<file path="config.mk">
export PLATFORM = asap7
export DESIGN_NAME = switch_debounce_sync
export DESIGN_NICKNAME = d
export VERILOG_FILES = /design/src/rtl/switch_debounce_sync.sv
export SDC_FILE = /design/constraint.sdc
export NUM_CORES = 1
export LEC_CHECK = 0
export ABC_CLOCK_PERIOD_IN_PS = 530
export BUFFER_PORTS_ARGS = -buffer_cell BUFx2_ASAP7_75t_R
export CORE_UTILIZATION = 50
export CORNER = TC
export DETAILED_ROUTE_END_ITERATION = 16
export PLACE_DENSITY = 0.69
export SYNTH_ARGS = -nofsm -noshare
export SYNTH_HDL_FRONTEND = slang
export SYNTH_SLANG_ARGS = --single-unit
</file>
<file path="constraint.sdc">
# times in ps, capacitances in fF
create_clock -name I_P_CLK -period 530 [get_ports I_P_CLK]
set_input_delay 79.5 -clock I_P_CLK [delete_from_list [all_inputs] [get_ports I_P_CLK]]
set_output_delay 79.5 -clock I_P_CLK [all_outputs]
set_load 5 [all_outputs]
</file>
<file path="src/rtl/switch_debounce_sync.sv">
// Slide-switch conditioner for the gate demo: each raw switch (A = SW15,
// B = SW14) is brought into the clock domain through a two-flop chain,
// then accepted as a new level only after it has held steady for
// DEBOUNCE_CYCLES consecutive clocks. Clean levels and one-cycle
// rise/fall strobes are produced, all straight from flops.
module switch_debounce_sync #(
  parameter int DEBOUNCE_CYCLES = 1000000,
  parameter int CNT_WIDTH       = 20
) (
  input  logic I_P_CLK,
  input  logic I_P_RST,
  input  logic I_P_SW_A,
  input  logic I_P_SW_B,
  output logic O_P_A,
  output logic O_P_B,
  output logic O_P_A_RISE,
  output logic O_P_A_FALL,
  output logic O_P_B_RISE,
  output logic O_P_B_FALL,
  output logic O_P_CHANGE
);

  // Count value at which the next differing cycle commits the new level.
  localparam logic [CNT_WIDTH-1:0] CNT_LAST = CNT_WIDTH'(DEBOUNCE_CYCLES - 1);

  // Channel 0 is switch A, channel 1 is switch B.
  logic [1:0]           w_raw;
  logic [1:0]           r_sync1;
  logic [1:0]           r_sync2;
  logic [1:0]           r_deb;
  logic [CNT_WIDTH-1:0] r_cnt [2];
  logic [1:0]           r_rise;
  logic [1:0]           r_fall;
  logic                 r_change;
  logic [1:0]           w_diff;
  logic [1:0]           w_qualify;
  logic [1:0]           w_riseNext;
  logic [1:0]           w_fallNext;

  assign w_raw = {I_P_SW_B, I_P_SW_A};

  // Two-flop synchroniser per switch; only the second stage is used further on.
  always_ff @(posedge I_P_CLK) begin
    if (I_P_RST) begin
      r_sync1 <= '0;
      r_sync2 <= '0;
    end else begin
      r_sync1 <= w_raw;
      r_sync2 <= r_sync1;
    end
  end

  // Decide per channel whether the synchronised level disagrees with the
  // accepted level and whether this is the cycle that commits it.
  always_comb begin
    w_diff     = '0;
    w_qualify  = '0;
    w_riseNext = '0;
    w_fallNext = '0;
    for (int i = 0; i < 2; i++) begin
      w_diff[i]     = r_sync2[i] ^ r_deb[i];
      w_qualify[i]  = w_diff[i] && (r_cnt[i] == CNT_LAST);
      w_riseNext[i] = w_qualify[i] & r_sync2[i];
      w_fallNext[i] = w_qualify[i] & ~r_sync2[i];
    end
  end

  // Stability counter and accepted level: any agreement clears the count,
  // so a bounce shorter than the threshold never reaches the output.
  always_ff @(posedge I_P_CLK) begin
    if (I_P_RST) begin
      r_deb <= '0;
      for (int i = 0; i < 2; i++) begin
        r_cnt[i] <= '0;
      end
    end else begin
      for (int i = 0; i < 2; i++) begin
        if (!w_diff[i]) begin
          r_cnt[i] <= '0;
        end else if (w_qualify[i]) begin
          r_deb[i] <= r_sync2[i];
          r_cnt[i] <= '0;
        end else begin
          r_cnt[i] <= r_cnt[i] + CNT_WIDTH'(1);
        end
      end
    end
  end

  // Strobes are registered alongside the level so they line up with the
  // first cycle the new level is visible.
  always_ff @(posedge I_P_CLK) begin
    if (I_P_RST) begin
      r_rise   <= '0;
      r_fall   <= '0;
      r_change <= 1'b0;
    end else begin
      r_rise   <= w_riseNext;
      r_fall   <= w_fallNext;
      r_change <= |{w_riseNext, w_fallNext};
    end
  end

  assign O_P_A      = r_deb[0];
  assign O_P_B      = r_deb[1];
  assign O_P_A_RISE = r_rise[0];
  assign O_P_A_FALL = r_fall[0];
  assign O_P_B_RISE = r_rise[1];
  assign O_P_B_FALL = r_fall[1];
  assign O_P_CHANGE = r_change;

endmodule

</file>
==> results of run 1 <==
==> worst max-delay path, stage by stage, from the launching register on <==
cell and delay (ps):
DFFHQNx1 76, OR5x1 60, OR4x1 77, OR3x1 54
XOR2x2 39, AND2x2 19
==> state kept, by name, indices dropped and copies added, names as in the netlist <==
| name | count |
|---|---|
| O_P_CHANGE | 1 |
| r_cnt | 40 |
| r_deb | 2 |
| r_fall | 2 |
| r_rise | 2 |
| r_sync1 | 2 |
| r_sync2 | 2 |
==> layout make-up <==
type	instances	area [µm²]	share of cell area, %
clock buffers	7	0.919	2.67
flip-flops and latches	51	14.9	43.2
repair buffers	10	0.729	2.12
multi-input cells	151	15.3	44.5
well taps	58	1.69	4.91
inverters	18	0.787	2.29
clock inverters	1	0.102	0.296
==> Yosys cell counts, drive strengths merged <==
master / instances / area [µm²]
AND4: 4 / 0.408
OA21: 1 / 0.102
INV: 18 / 0.787
AND2: 11 / 1.31
OR2: 10 / 0.875
OR3: 15 / 1.31
OR4: 17 / 1.74
NAND2: 27 / 2.36
XOR2: 8 / 1.28
AND3: 32 / 2.86
NOR2: 5 / 0.437
OA211: 3 / 0.350
XNOR2: 2 / 0.321
AO22: 1 / 0.131
OAI21: 7 / 0.816
OR5: 6 / 0.700
DFFHQN: 51 / 14.9
BUF: 3 / 0.306
NOR3: 2 / 0.321
==> logic make-up (layout without fill, tap and decap cells) <==
logic type                Yosys count  count (layout)  share of synthesized area (%)
and+or+nand+nor                   129             129                           39.4
DFF                                51              51                           47.5
buffers and inverters              21              36                           3.49
AOI/OAI and AO/OA                  12              12                           4.47
xor gates and xnor gates           10              10                           5.13
==> metal layers <==
| metal | up-vias | track usage [%] | routed length, µm | part of all wire [%] |
|---|---|---|---|---|
| M1 | 800 | - | - | - |
| M2 | 963 | 13.7 | 203 | 50 |
| M3 | 42 | 9.60 | 175 | 43 |
| M4 | 8 | 2.44 | 23 | 5.6 |
| M5 | 0 | 1.64 | 7 | 1.7 |
| M6 | 0 | 0 | 0 | 0 |
| M7 | - | 0 | 0 | 0 |
==> worst max-delay path by stage <==
stage / startpoint / end / slack (ps) / cells past startpoint
after global routing: r_cnt[0][0] / r_cnt[0][18] / 183 / 5
after global placement: r_cnt[0][0] / r_cnt[0][18] / 202 / 5
after detailed placement: r_cnt[0][0] / r_cnt[0][18] / 198 / 5
after CTS: r_cnt[0][0] / r_cnt[0][18] / 191 / 5
final: r_cnt[0][0] / r_cnt[0][18] / 189 / 5
after floorplan: r_cnt[1][0] / r_cnt[1][15] / 223 / 6
==> power groups by stage <==
stage / clock, mW / sequential (mW) / combinational [mW]
finish: 0.0705 / 0.114 / 0.00299
global route: 0.0746 / 0.114 / 0.00315
CTS: 0.0714 / 0.114 / 0.00301
detailed placement: 0 / 0.119 / 0.00301
floorplan: 0 / 0.119 / 0.00242
global placement: 0 / 0.119 / 0.00299
==> through the flow <==
step	hold WS (ps)	util, %
final	30.0	55.8
after global routing	24.9	55.8
after CTS	29.4	55.8
after detailed placement	49.7	54.1
after global placement	48.9	54.1
after floorplan	47.7	-
==> impl_metrics.yaml, run 1 <==
outcome:
  outcome: "completed"
min_path:
  min_from: "I_P_SW_A"
  hp-class: "in -> reg"
  min_path_cells: 2
  hold_end: "r_sync1[0]"
setup_path:
  rr_worst_depth: 5
  arrival_ps: 387
  startpoint_type: "flip-flop"
  critPathMaxFanout: 13
  end_kind: "flip-flop"
  cp_data_required_time_ps: 576
  ff2ff_setup_slack_ps: 189
  crit_type: "reg -> reg"
  r2r-start: "r_cnt[0][0]"
  r2r-end: "r_cnt[0][18]"
clock_network:
  cts_tree: "built"
  postCtsSetupBuffers: 0
  path_clk_slew_ps: 49
  cts_made_buffers: 5
  cts_buffer_depth: 2
  clk_latency_ps: 59
  htree_levels: 2
  root_buffer: "BUFx2"
  cts_hold_buf: 0
  cts_resized: 0
  cts.sinks: 51
synth:
  syn_area_per_cell_um2: 0.140
  yosysWarnings: 1
  postSynthCellCount: 223
  ys_types: 23
  yosysSeqAreaShare_pct: 47.5
  synth_nets: 227
  syn_area_um2: 31.3
  synth_seq_cells: 51
sta:
  fin_ws_ps: 189
  clock.fmax_mhz: 2930
  slew_headroom_pct: 70.2
  finalCritPeriodShare_pct: 64.3
  rsz0062_at_grt: "no"
  final_hold_viol_count: 0
  worst_slew_pin_slew_ps: 95.3
  finalMaxSlewViolations: 0
  setup_viol: 0
  setup_tns_ps: 0
  clock_skew_ps: 7.12
  min_period_ps: 341
route:
  routed_wl_um: 410
  initialDrtViolationCount: 57
  wl_per_cell_um: 1.39
  dr.pass1.iters: 3
  ant_nets: 0
  vias: 1813
  drc: 0
  routed_via_density: 6.13
placement:
  gp_congestion: 0.505
  post-dp-hpwl_um: 297
  place_ws_ps: 198
  dp_cells: 288
  place_area_um2: 33.4
  io_buffer_count: 10
die:
  dieArea_um2: 98.2
  fp-row-count: 29
  core_area_um2: 61.7
  start_util_pct: 50.7
  die_y_um: 9.91
  die_w_um: 9.91
  io-pin-count: 11
finish:
  final_layout_size_suffix_gt1_share_pct: 23.9
  nets: 241
  layout_commonest_cell: "DFFHQNx1"
  mostFrequentLayoutCells: "51 x DFFHQNx1, 28 x AND3x1, 27 x NAND2x1"
  final_cells: 296
  final_cell_area_um2: 34.4
  fillCellCount: 335
  area_growth_pct: 10.0
  antenna_cells: 0
pwr:
  power.leakage_nw: 30.2
  seq_power_share_pct: 60.7
  p_clk_share_pct: 37.7
  swShare_pct: 21.2
  total_power_mw: 0.187
  cell_internal_pwr_mw: 0.147
  power_frac_comb_pct: 1.6
  p_per_area_nw_per_um2: 5430
  peakVddDrop_mv: 1.59
  switchingPower_mw: 0.0396
global_routing:
  grt_max_degree: 18
  gr-total-overflow: 0
  grt_pass1_vias: 1661
  grt_pass1_wl_um: 713
  grt_use_total_pct: 5.56
job:
  cap_viol_max_count: 0
(Power assumes the default switching activity.)
==> inputs of run 2 (changes only) <==
- ABC_CLOCK_PERIOD_IN_PS: 530 -> 320
- clock period: 530 -> 320 ps (I/O delays scaled with it)
==> impl_metrics.yaml, run 2 (same netlist as run 1, synthesis figures left out) <==
setup_path:
  rr_worst_depth: 5
  startpoint_type: "flip-flop"
  slowest_stage: "DFFHQNx1"
  crit_chain: "OR5x1 > OR2x2 > OR5x1 > OR4x1 > NOR2x1"
  end_kind: "flip-flop"
  r2r-start: "r_cnt[1][2]"
  critPathMaxStageDelay_ps: 68
  cp_data_required_time_ps: 363
  critPathMaxFanout: 5
  crit_type: "reg -> reg"
  timing.critical_path.mode_cell: "OR5x1"
  critPathBufInv: 0
  r2r-end: "r_rise[1]"
  crit_family: "simple AND/OR/NAND/NOR gates"
  ff2ff_setup_slack_ps: 9
  arrival_ps: 354
sta:
  worst_slew_pin_slew_ps: 57.7
  slew_headroom_pct: 82.0
  rsz0062_at_grt: "no"
  min_period_ps: 311
  finalCritPeriodShare_pct: 97.1
  setup_viol: 0
  clock.fmax_mhz: 3220
  final_hold_viol_count: 0
  clock_skew_ps: 5.69
  finalMaxSlewViolations: 0
  setup_tns_ps: 0
route:
  routed_via_density: 6.16
  dr.pass1.iters: 2
  drc: 0
  ant_nets: 0
  vias: 1927
  initialDrtViolationCount: 46
  routed_wl_um: 442
  wl_per_cell_um: 1.41
outcome:
  outcome: "completed"
finish:
  final_cell_area_um2: 35.9
  multiInputGateArea_um2: 15.4
  nets: 258
  area_growth_pct: 14.9
  layout_commonest_cell: "DFFHQNx1"
  largest_reg_flops: 40
  final_layout_size_suffix_gt1_share_pct: 29.0
  antenna_cells: 0
  top_register: "r_cnt"
  seqCellArea_um2: 14.9
  mostFrequentLayoutCells: "51 x DFFHQNx1, 28 x AND3x1, 27 x NAND2x1"
  fillCellCount: 318
min_path:
  hold_end: "r_sync2[1]"
  min_path_cells: 3
  min_from: "I_P_RST"
  hp-class: "in -> reg"
placement:
  io_buffer_count: 10
  gp_congestion: 0.526
  post-dp-hpwl_um: 322
  place_area_um2: 34.5
pwr:
  cell_internal_pwr_mw: 0.253
  p_clk_share_pct: 38.4
  seq_power_share_pct: 59.6
  swShare_pct: 19.7
  power_frac_comb_pct: 2.0
  power.leakage_nw: 33.3
  switchingPower_mw: 0.0622
  peakVddDrop_mv: 2.35
  p_per_area_nw_per_um2: 8780
clock_network:
  clk_latency_ps: 57
  root_buffer: "BUFx2"
  cts_tree: "built"
  path_clk_slew_ps: 45
  cts_resized: 0
  cts_buffer_depth: 2
  cts_made_buffers: 5
  htree_levels: 2
  cts.sinks: 51
job:
  cap_viol_max_count: 0
die:
  core_area_um2: 61.7
  dieArea_um2: 98.2
  die_y_um: 9.91
  start_util_pct: 50.7
  die_w_um: 9.91
  io-pin-count: 11
  fp-row-count: 29
global_routing:
  grt_pass1_wl_um: 750
  grt_pass1_vias: 1764
  grt_use_total_pct: 5.72
  grt_max_degree: 18
  gr-total-overflow: 0
[run 2: layer usage]
layer / wire length (µm) / part of all wire [%] / track usage, %
M5: 7 / 1.6 / 1.73
M4: 22 / 5.0 / 1.86
M6: 0 / 0 / 0
M2: 212 / 48 / 14.5
M3: 199 / 45 / 10.0
M7: 0 / 0 / 0
[run 2: tightest hold or removal path, stage by stage]
cell and delay (ps):
BUFx2 13, BUFx2 22, NOR2x1 11
[run 2: final cells by class]
class | count | share of cell area [%]
Tap cell | 58 | 4.71
Timing Repair Buffer | 26 | 5.80
Sequential cell | 51 | 41.4
Clock buffer | 8 | 3.00
Multi-Input combinational cell | 152 | 42.9
Inverter | 18 | 2.19
[run 2: how the worst max path moves through the flow]
stage                            from           end  slack, ps  cells after the start
after detailed placement  r_cnt[1][2]   r_cnt[1][7]          7                      5
after floorplan           r_cnt[1][0]  r_cnt[1][15]         13                      6
final                     r_cnt[1][2]     r_rise[1]          9                      5
after global placement    r_cnt[1][2]  r_cnt[1][15]         12                      5
after CTS                 r_cnt[1][2]   r_cnt[1][7]          6                      5
after global routing      r_cnt[1][2]     r_rise[1]        0.8                      5
[run 2: what timing repair did]
item	4_1_cts	5_1_grt
endpoints found under the hold margin	3	0
hold buffers	3	0
setup endpoints to repair	0	9
setup buffers	0	0
[run 2: through the flow]
| stage | std cells | hold WS [ps] | power [mW] | util, % | setup slack, ps |
|---|---|---|---|---|---|
| 2_1_floorplan | 223 | 43.5 | 0.201 | - | 12.8 |
| 3_3_place_gp | 301 | 49.0 | 0.202 | 56.0 | 11.8 |
| 3_5_place_dp | 301 | 48.9 | 0.202 | 56.0 | 6.72 |
| 4_1_cts | 312 | 15.2 | 0.318 | 58.1 | 6.19 |
| 5_1_grt | 313 | 14.3 | 0.323 | 58.2 | 0.811 |
| 6_report | 313 | 17.2 | 0.316 | 58.2 | 9.19 |
[run 2: power by group through the flow]
stage	registers [mW]	logic (mW)	clock network (mW)
after floorplan	0.197	0.00400	0
after global placement	0.197	0.00550	0
after detailed placement	0.197	0.00556	0
after CTS	0.188	0.00617	0.123
after global routing	0.188	0.00663	0.128
final	0.188	0.00629	0.121
==> inputs of run 3 (changes only) <==
--- a/config.mk
+++ b/config.mk
@@ -12,4 +12,5 @@
 export DETAILED_ROUTE_END_ITERATION = 16
 export PLACE_DENSITY = 0.69
+export SLEW_MARGIN = 30
 export SYNTH_ARGS = -nofsm -noshare
 export SYNTH_HDL_FRONTEND = slang
==> constraint.sdc (replaced) <==
# times in ps, capacitances in fF
create_clock -name I_P_CLK -period 320 [get_ports I_P_CLK]
set_input_delay 16 -clock I_P_CLK [delete_from_list [all_inputs] [get_ports I_P_CLK]]
set_output_delay 16 -clock I_P_CLK [all_outputs]
set_load 5 [all_outputs]
==> impl_metrics.yaml, run 3 (same netlist as run 1, synthesis figures left out) <==
finish:
  top_register: "r_cnt"
  area_growth_pct: 16.5
  mostFrequentLayoutCells: "51 x DFFHQNx1, 28 x AND3x1, 27 x NAND2x1"
  final_cells: 320
  antenna_cells: 0
  nets: 265
  largest_reg_flops: 40
  final_cell_area_um2: 36.5
  final_core_util_pct: 59.0
  layout_commonest_cell: "DFFHQNx1"
  final_layout_size_suffix_gt1_share_pct: 30.9
clock_network:
  postCtsSetupBuffers: 0
  clk_latency_ps: 57
  htree_levels: 2
  cts_made_buffers: 5
  cts_buffer_depth: 2
  root_buffer: "BUFx2"
  cts.sinks: 51
  path_clk_slew_ps: 44
  cts_resized: 0
  cts_tree: "built"
outcome:
  outcome: "completed"
sta:
  final_hold_viol_count: 0
  setup_tns_ps: 0
  slew_headroom_pct: 81.7
  finalMaxSlewViolations: 0
  clock_skew_ps: 5.54
  min_period_ps: 309
  finalCritPeriodShare_pct: 96.4
  setup_viol: 0
  worst_slew_pin_slew_ps: 58.4
  rsz0062_at_grt: "no"
  clock.fmax_mhz: 3240
setup_path:
  end_kind: "flip-flop"
  startpoint_type: "flip-flop"
  critPathMaxFanout: 8
  arrival_ps: 354
  cp_data_required_time_ps: 365
  crit_type: "reg -> reg"
pwr:
  power_frac_comb_pct: 2.4
  seq_power_share_pct: 59.3
  switchingPower_mw: 0.0627
  power.leakage_nw: 33.8
  total_power_mw: 0.317
  p_clk_share_pct: 38.3
  p_per_area_nw_per_um2: 8700
  swShare_pct: 19.8
  cell_internal_pwr_mw: 0.254
  peakVddDrop_mv: 2.34
route:
  ant_nets: 0
  routed-wl-m3_um: 204
  wl_per_cell_um: 1.40
  m2_length_um: 215
  initialDrtViolationCount: 55
  routed_wl_um: 449
  dr.pass1.iters: 2
  dr_wl_m4_um: 22
  vias: 1979
  drc: 0
  routed_via_density: 6.18
min_path:
  hp-class: "in -> reg"
placement:
  post-dp-hpwl_um: 322
  io_buffer_count: 10
  place_area_um2: 34.5
  gp_congestion: 0.526
  dp_cells: 301
die:
  die_y_um: 9.91
  start_util_pct: 50.7
  core_area_um2: 61.7
  dieArea_um2: 98.2
  die_w_um: 9.91
  io-pin-count: 11
  fp-row-count: 29
global_routing:
  grt_pass1_wl_um: 752
  gr-total-overflow: 0
  grt_max_degree: 18
  grt_use_total_pct: 5.76
  grt_pass1_vias: 1770
job:
  cap_viol_max_count: 0
## run 3: stage by stage
| stage | setup WS, ps | hold WS, ps |
|---|---|---|
| floorplan | 12.8 | 11.5 |
| global placement | 11.8 | 38.1 |
| detailed placement | 6.72 | 38.4 |
| CTS | 6.19 | 0.755 |
| global route | 1.88 | 14.4 |
| finish | 11.4 | 16.8 |
## run 3: routing by layer
metal,part of all wire [%],GRT usage [%]
M7,0,0
M6,0,0
M5,1.6,1.73
M4,4.9,1.90
M3,45,10.1
M2,48,14.6
## run 3: power by group through the flow
stage                     Sequential, mW  Combinational [mW]  Clock, mW
after floorplan                    0.197             0.00400          0
after global placement             0.197             0.00550          0
after detailed placement           0.197             0.00556          0
after CTS                          0.188             0.00711      0.123
after global routing               0.188             0.00803      0.128
final                              0.188             0.00769      0.121
## run 3: critical path: stages (launching register included)
cell and delay (ps):
DFFHQNx1 68, OR5x1 64, OR4x1 50, BUFx3 29, OR4x1 45, NAND2x1 14
AND3x1 26
## run 3: area by class of cell
type	instances	area, µm²
fillers	315	25.3
multi-input cells	152	15.4
flip-flops and latches	51	14.9
repair buffers	33	2.60
well taps	58	1.69
clock buffers	8	1.08
inverters	18	0.787
## run 3: path summary, 6_finish.rpt
path                             startpoint      endpoint  slack [ps]  depth (start not counted)
worst max register to register  r_cnt[0][2]  r_cnt[0][11]          11                          6
worst min register to register   r_sync1[0]    r_sync2[0]          47                          1
worst max-delay path            r_cnt[0][2]  r_cnt[0][11]          11                          6
worst min-delay path                I_P_RST    r_sync2[0]          17                          5
## run 3: what timing repair did
item,in CTS,in global routing
hold endpoints to repair,9,2
endpoints found under the setup margin,0,13
hold buffers,8,2
